<file path="src/rtl/pi_error_seq64_water.sv">
// pi_error_seq64_water: computes error = ref - meas (IEEE double) once per
// solver step, publishes it on x with done_read_x, then pulses sta LEAD cycles
// later for the downstream PI limiter stage.
module pi_error_seq64_water #(
  parameter int SUB_LATENCY = 7,
  parameter int LEAD        = 10,
  parameter int NEG_ERR     = 0
) (
  input  logic        clk,
  input  logic        rst,
  input  logic        rst_user,
  input  logic        start,
  input  logic [63:0] ref_val,
  input  logic [63:0] meas,
  output logic [63:0] x,
  output logic        done_read_x,
  output logic        sta,
  output logic        busy,
  output logic        overrun
);

  typedef enum logic [1:0] {S_IDLE, S_SUB, S_LEAD, S_STA} state_t;

  // a - b in IEEE double, round-to-nearest-even, denormals and specials handled
  function automatic logic [63:0] fp_sub(input logic [63:0] a, input logic [63:0] b_in);
    logic [63:0]  b, big, sml;
    logic         a_nan, b_nan, a_inf, b_inf, sl, ss, found, rnd;
    logic [11:0]  el, es, dd, e_n, lz, sh;
    logic [55:0]  ml, ms, mn;
    logic [111:0] wide;
    logic [56:0]  sum;
    logic [53:0]  mr;
    b     = {~b_in[63], b_in[62:0]};
    a_nan = (&a[62:52]) && (|a[51:0]);
    b_nan = (&b[62:52]) && (|b[51:0]);
    a_inf = (&a[62:52]) && !(|a[51:0]);
    b_inf = (&b[62:52]) && !(|b[51:0]);
    if (a_nan) return a | 64'h0008_0000_0000_0000;
    if (b_nan) return b_in | 64'h0008_0000_0000_0000;
    if (a_inf && b_inf && (a[63] != b[63])) return 64'h7FF8_0000_0000_0000;
    if (a_inf) return a;
    if (b_inf) return b;
    big = (a[62:0] >= b[62:0]) ? a : b;
    sml = (a[62:0] >= b[62:0]) ? b : a;
    sl  = big[63];
    ss  = sml[63];
    el  = (big[62:52] == 11'd0) ? 12'd1 : {1'b0, big[62:52]};
    es  = (sml[62:52] == 11'd0) ? 12'd1 : {1'b0, sml[62:52]};
    ml  = {(big[62:52] != 11'd0), big[51:0], 3'b000};
    ms  = {(sml[62:52] != 11'd0), sml[51:0], 3'b000};
    // align the smaller operand; everything shifted past bit 0 folds into sticky
    dd  = el - es;
    if (dd > 12'd60) dd = 12'd60;
    wide = {ms, 56'd0} >> dd;
    ms   = wide[111:56];
    ms[0] = ms[0] | (|wide[55:0]);
    if (sl == ss) sum = {1'b0, ml} + {1'b0, ms};
    else          sum = {1'b0, ml} - {1'b0, ms};
    if (sum == '0) return {((sl == ss) ? sl : 1'b0), 63'd0};
    if (sum[56]) begin
      mn  = sum[56:1] | {55'd0, sum[0]};
      e_n = el + 12'd1;
    end else begin
      lz    = '0;
      found = 1'b0;
      for (int unsigned i = 0; i < 56; i++) begin
        if (!found) begin
          if (sum[55-i]) found = 1'b1;
          else           lz = lz + 12'd1;
        end
      end
      // normalisation stops at exponent 1 so tiny results come out subnormal
      sh  = (lz < el - 12'd1) ? lz : el - 12'd1;
      mn  = sum[55:0] << sh;
      e_n = el - sh;
    end
    rnd = mn[2] & (mn[1] | mn[0] | mn[3]);
    mr  = {1'b0, mn[55:3]} + 54'(rnd);
    if (mr[53]) begin
      mr  = mr >> 1;
      e_n = e_n + 12'd1;
    end
    if (e_n >= 12'd2047) return {sl, 11'h7FF, 52'd0};
    return {sl, (mr[52] ? e_n[10:0] : 11'd0), mr[51:0]};
  endfunction

  state_t      state_q, state_d;
  logic [15:0] cnt_q, cnt_d;
  logic [63:0] opa_q, opa_d, opb_q, opb_d;
  logic [63:0] x_q, x_d;
  logic        done_q, done_d, sta_q, sta_d, busy_q, busy_d, ovr_q, ovr_d;
  logic [63:0] diff, sub_res;

  assign diff = fp_sub(opa_q, opb_q);

  if (SUB_LATENCY > 1) begin : g_pipe
    logic [63:0] pipe_q [SUB_LATENCY-1];
    // free-running subtractor pipeline; only its output at the SUB->LEAD step is used
    always_ff @(posedge clk) begin
      pipe_q[0] <= diff;
      for (int unsigned i = 1; i < SUB_LATENCY - 1; i++) pipe_q[i] <= pipe_q[i-1];
    end
    assign sub_res = pipe_q[SUB_LATENCY-2];
  end else begin : g_nopipe
    assign sub_res = diff;
  end

  // sequencer next state: user reset, then start acceptance, then step timing
  always_comb begin
    state_d = state_q;
    cnt_d   = cnt_q;
    opa_d   = opa_q;
    opb_d   = opb_q;
    x_d     = x_q;
    done_d  = 1'b0;
    sta_d   = 1'b0;
    busy_d  = busy_q;
    ovr_d   = ovr_q;
    if (rst_user) begin
      state_d = S_IDLE;
      cnt_d   = '0;
      x_d     = '0;
      busy_d  = 1'b0;
      ovr_d   = 1'b0;
    end else begin
      if (start && busy_q) ovr_d = 1'b1;
      case (state_q)
        S_IDLE: begin
          if (start) begin
            opa_d   = (NEG_ERR != 0) ? meas : ref_val;
            opb_d   = (NEG_ERR != 0) ? ref_val : meas;
            cnt_d   = 16'(SUB_LATENCY - 1);
            state_d = S_SUB;
            busy_d  = 1'b1;
          end
        end
        S_SUB: begin
          if (cnt_q == '0) begin
            x_d     = sub_res;
            done_d  = 1'b1;
            cnt_d   = 16'(LEAD - 1);
            state_d = S_LEAD;
          end else begin
            cnt_d = cnt_q - 16'd1;
          end
        end
        S_LEAD: begin
          if (cnt_q == '0) begin
            sta_d   = 1'b1;
            state_d = S_STA;
          end else begin
            cnt_d = cnt_q - 16'd1;
          end
        end
        default: begin
          state_d = S_IDLE;
          busy_d  = 1'b0;
        end
      endcase
    end
  end

  // sequencer and output registers
  always_ff @(posedge clk) begin
    if (rst) begin
      state_q <= S_IDLE;
      cnt_q   <= '0;
      x_q     <= '0;
      done_q  <= 1'b0;
      sta_q   <= 1'b0;
      busy_q  <= 1'b0;
      ovr_q   <= 1'b0;
    end else begin
      state_q <= state_d;
      cnt_q   <= cnt_d;
      x_q     <= x_d;
      done_q  <= done_d;
      sta_q   <= sta_d;
      busy_q  <= busy_d;
      ovr_q   <= ovr_d;
    end
  end

  // operand registers need no reset: they are only consumed after a start
  always_ff @(posedge clk) begin
    opa_q <= opa_d;
    opb_q <= opb_d;
  end

  assign x           = x_q;
  assign done_read_x = done_q;
  assign sta         = sta_q;
  assign busy        = busy_q;
  assign overrun     = ovr_q;

endmodule

</file>
<file path="config.mk">
export PLATFORM = asap7
export DESIGN_NAME = pi_error_seq64_water
export DESIGN_NICKNAME = d
export VERILOG_FILES = /design/src/rtl/pi_error_seq64_water.sv
export SDC_FILE = /design/constraint.sdc
export NUM_CORES = 2
export LEC_CHECK = 0
export BUFFER_PORTS_ARGS = -buffer_cell BUFx2_ASAP7_75t_R
export CORE_ASPECT_RATIO = 0.6
export CORE_MARGIN = 1
export CORE_UTILIZATION = 47
export CORNER = TC
export CTS_CLUSTER_DIAMETER = 5
export DETAILED_ROUTE_END_ITERATION = 8
export PLACE_DENSITY = 0.72
export SLEW_MARGIN = 15
export SYNTH_ARGS = -nofsm -noshare
export SYNTH_HDL_FRONTEND = slang
export SYNTH_SLANG_ARGS = --single-unit
</file>
<file path="constraint.sdc">
# times in ps, capacitances in fF
create_clock -name clk -period 2490 [get_ports clk]
set_clock_uncertainty 15 [all_clocks]
set_input_delay 249 -clock clk [delete_from_list [all_inputs] [get_ports clk]]
set_output_delay 249 -clock clk [all_outputs]
set_load 1 [all_outputs]
</file>
==> impl_metrics.env <==
export IMPL_routed_wl_m3_um=9970
export IMPL_crit_path_max_incr_delay_ps=88
export IMPL_grt_util_m3=0.268
export IMPL_startpoint_class_of_the_critical_path="flop"
export IMPL_cp_slowest_cell="DFFHQNx2_ASAP7_75t_R"
export IMPL_final_min_clock_period_ps=2493
export IMPL_worstSetupEndpointType="flop"
export IMPL_count_of_clock_tree_sinks=598
export IMPL_asyncSetResetFlopFracSynth=0
export IMPL_status="finished with violations"
export IMPL_numCtsBuffers=29
export IMPL_finalWeightedCongestion=0.752
export IMPL_critPathMaxFanout=110
export IMPL_yosys_top_cells_area="DFFHQNx1_ASAP7_75t_R (23%), AO21x1_ASAP7_75t_R (8.0%), AND2x2_ASAP7_75t_R (5.6%)"
export IMPL_synth_compound_area_share=0.369
export IMPL_antenna_cells=0
export IMPL_grt_use_m2=0.371
export IMPL_synth_distinct_cells=54
export IMPL_clock_transition_time_at_the_flip_flop_clock_pins_of_the_worst_setup_and_hold_paths_ps=25
export IMPL_combinational_family_with_the_most_area_after_synthesis="compound AO/OA/AOI/OAI gates"
export IMPL_commonest_cells_after_routing_fill_and_taps_aside="AO21x1_ASAP7_75t_R (680), INVx1_ASAP7_75t_R (675), DFFHQNx1_ASAP7_75t_R (592), AND2x2_ASAP7_75t_R (477), OA21x2_ASAP7_75t_R (343)"
export IMPL_min_path_type="flop to flop"
export IMPL_synth_area_um2=746
export IMPL_rsz0062_at_grt="no"
export IMPL_violations="setup timing"
export IMPL_drt_iter0_markers=2139
export IMPL_pin_count_of_the_biggest_net_entering_global_routing=119
export IMPL_timing_critical_path_buf_inv=2
export IMPL_areaGrowthSynthToFinish_pct=2.75
export IMPL_final_worst_path_period_share=1.00
export IMPL_vertical_die_dimension_um=32.9
export IMPL_stdcell_count=6522
export IMPL_synthesis_nets=6412
export IMPL_clk_latency_ps=101
export IMPL_power_density_cell_area_nw_per_um2=3950
export IMPL_tritoncts_clock_tree="done"
export IMPL_ys_flop_type="DFFHQNx1_ASAP7_75t_R"
export IMPL_crit_type="flop to flop"
export IMPL_detailedRoute_firstPassIterationCount=5
export IMPL_fraction_of_layout_cells_with_a_size_suffix_above_1=0.346
export IMPL_netlist_instances=6279
export IMPL_postCtsHoldBufs=0
export IMPL_place_inst=6465
export IMPL_global_route_usage_total=0.167
export IMPL_grt_busiest_layer="M2"
export IMPL_adder_cell_share_of_the_synthesized_area=0.0143
export IMPL_routedLengthm2_um=8010
export IMPL_synth_sequential_area_ratio=0.234
export IMPL_total_i_o_pin_count=200
export IMPL_buffer_ports_inserted=199
export IMPL_synthXorXnorAreaFrac=0.0568
export IMPL_yosysTopAreaCellShare=0.234
export IMPL_global_route_overflow=0
export IMPL_die_width_um=53.4
export IMPL_floorplan_die_area_um2=1760
export IMPL_critical_path_top_delay_family="compound AO/OA/AOI/OAI gates"
export IMPL_cts_root_buffer_cell="BUFx16f_ASAP7_75t_R"
export IMPL_routed_wire_length_per_instance_um=3.98
export IMPL_postRouteAntennaNets=0
export IMPL_multi_input_comb_area_um2=510
export IMPL_ctsLongestPathBuffers=3
export IMPL_grt_first_pass_wirelength_um=35400
export IMPL_final_nets=6289
export IMPL_setup_worst_path_start="opb_q[57]"
export IMPL_critical_path_most_common_cell="OA211x2_ASAP7_75t_R"
export IMPL_drc_viols=0
export IMPL_arrival_ps=2549
export IMPL_starting_density_of_the_core=0.472
export IMPL_synth_largest_area_cell="DFFHQNx1_ASAP7_75t_R"
export IMPL_grt_pass1_vias=53244
export IMPL_rows=114
export IMPL_max_freq_mhz=401
export IMPL_max_cap_violations=0
export IMPL_grt_m4_usage=0.170
export IMPL_synthSimpleGateAreaFrac=0.242
export IMPL_finalHoldViolCount=0
export IMPL_leakagePower_nw=667
export IMPL_ys_seq_elements=598
export IMPL_seq_area_um2=174
export IMPL_synth_yosys_warnings=1
export IMPL_worst_endpoint_required_ps=2547
export IMPL_routed_wl_m4_um=7050
export IMPL_nFillCells=7729
export IMPL_drt_total_wl_um=26000
export IMPL_fp_coreArea_um2=1580
export IMPL_post_dp_hpwl_um=21100
export IMPL_worst_r2r_startpoint="opb_q[57]"
export IMPL_max_vdd_drop_uv=1950
export IMPL_route_vias_total=66434
export IMPL_final_setup_worst_slack_ps=-2.59
export IMPL_design_power_total_mw=3.03
export IMPL_clock_tree_htree_level_count=1
export IMPL_final_setup_viol_count=2
export IMPL_max_slew_margin_rel=0.113
export IMPL_routed_via_density=10.2
export IMPL_hold_path_startpoint="g_pipe.pipe_q[4][35]"
export IMPL_final_common_cell="AO21x1_ASAP7_75t_R"
export IMPL_maxSlewViolCount=0
export IMPL_tightestPinTransition_ps=284
export IMPL_mapped_avg_cell_area_um2=0.119
-- worst paths after layout --
| kind | slack, ps | to | cells past startpoint |
|---|---|---|---|
| worst min-delay path | 14 | g_pipe.pipe_q[5][35] | 1 |
| worst max register to register | -3 | g_pipe.pipe_q[0][16] | 50 |
| worst min register to register | 14 | g_pipe.pipe_q[5][35] | 1 |
| worst max-delay path | -3 | g_pipe.pipe_q[0][16] | 50 |
-- area by class of cell --
type	instances	share of cell area
clock buffer	36	0.0177
clock inverter	17	0.00759
inverter	675	0.0385
multi-input combinational	4569	0.664
sequential	598	0.228
tap	344	0.0131
timing repair buffer	283	0.0311
-- Yosys cell counts, types with 7 or more instances --
| master | instances |
|---|---|
| AO33x2_ASAP7_75t_R | 7 |
| AO32x1_ASAP7_75t_R | 99 |
| AO222x2_ASAP7_75t_R | 7 |
| OA31x2_ASAP7_75t_R | 90 |
| AO211x2_ASAP7_75t_R | 31 |
| XOR2x2_ASAP7_75t_R | 50 |
| NAND3x1_ASAP7_75t_R | 35 |
| AND5x1_ASAP7_75t_R | 57 |
| AO22x1_ASAP7_75t_R | 67 |
| OA33x2_ASAP7_75t_R | 17 |
| XNOR2x2_ASAP7_75t_R | 212 |
| INVx1_ASAP7_75t_R | 675 |
| AOI221x1_ASAP7_75t_R | 18 |
| AND3x1_ASAP7_75t_R | 262 |
| MAJx2_ASAP7_75t_R | 80 |
| BUFx2_ASAP7_75t_R | 382 |
| OAI22x1_ASAP7_75t_R | 51 |
| OA21x2_ASAP7_75t_R | 343 |
| BUFx3_ASAP7_75t_R | 44 |
| AND4x1_ASAP7_75t_R | 113 |
| NOR2x1_ASAP7_75t_R | 147 |
| BUFx4f_ASAP7_75t_R | 8 |
| DFFHQNx1_ASAP7_75t_R | 598 |
| OR4x1_ASAP7_75t_R | 87 |
| OR2x2_ASAP7_75t_R | 162 |
| AOI21x1_ASAP7_75t_R | 165 |
| AOI211x1_ASAP7_75t_R | 35 |
| OR5x1_ASAP7_75t_R | 46 |
| AOI22x1_ASAP7_75t_R | 123 |
| OA22x2_ASAP7_75t_R | 73 |
| AO21x1_ASAP7_75t_R | 681 |
| NOR3x1_ASAP7_75t_R | 30 |
| AND2x2_ASAP7_75t_R | 478 |
| OA211x2_ASAP7_75t_R | 188 |
| OA221x2_ASAP7_75t_R | 8 |
| AO31x2_ASAP7_75t_R | 24 |
| NAND2x1_ASAP7_75t_R | 278 |
| OR3x1_ASAP7_75t_R | 230 |
| AO221x1_ASAP7_75t_R | 126 |
| OAI21x1_ASAP7_75t_R | 128 |
-- per-stage QoR --
step                setup WS, ps  hold WS, ps   util  TNS, ps  cell area [um^2]
finish                     -2.59         14.0  0.485    -3.73               767
global route                15.0         18.6  0.485        0               767
CTS                         53.6         10.4  0.484        0               765
detailed placement          70.9         27.7  0.471        0               746
global placement            96.1         27.5  0.471        0               746
floorplan                    465         27.4      -        0               746
-- where the power goes --
part	internal, mW	switching, mW
sequential	0.490	0.0573
clock	0.132	0.115
combinational	0.909	1.32
-- registers in the layout, summed over array words and instances (netlist names) --
signal,count
state_q,2
opa_q,64
sta,1
done_read_x,1
busy,1
g_pipe.pipe_q,384
cnt_q,16
overrun,1
opb_q,64
x,64
-- per-layer routing --
layer,vias up,part of all wire
M1,22432,-
M2,34344,0.31
M3,8259,0.38
M4,1166,0.27
M5,233,0.025
M6,0,0.011
M7,-,0
-- logic make-up (layout without fill, tap and decap cells) --
logic type | Yosys count | in the layout
xor+xnor | 264 | 264
buf+inv | 1113 | 1011
compound gates | 2290 | 2291
fa+ha+maj | 81 | 81
simple gates | 1933 | 1933
flops | 598 | 598
-- timing repair --
item / CTS / global route
endpoints found under the setup margin: 0 / 10
setup buffers: 0 / 0
gates resized for setup: 0 / 13
Note: power is estimated with default switching activity, not from simulation.
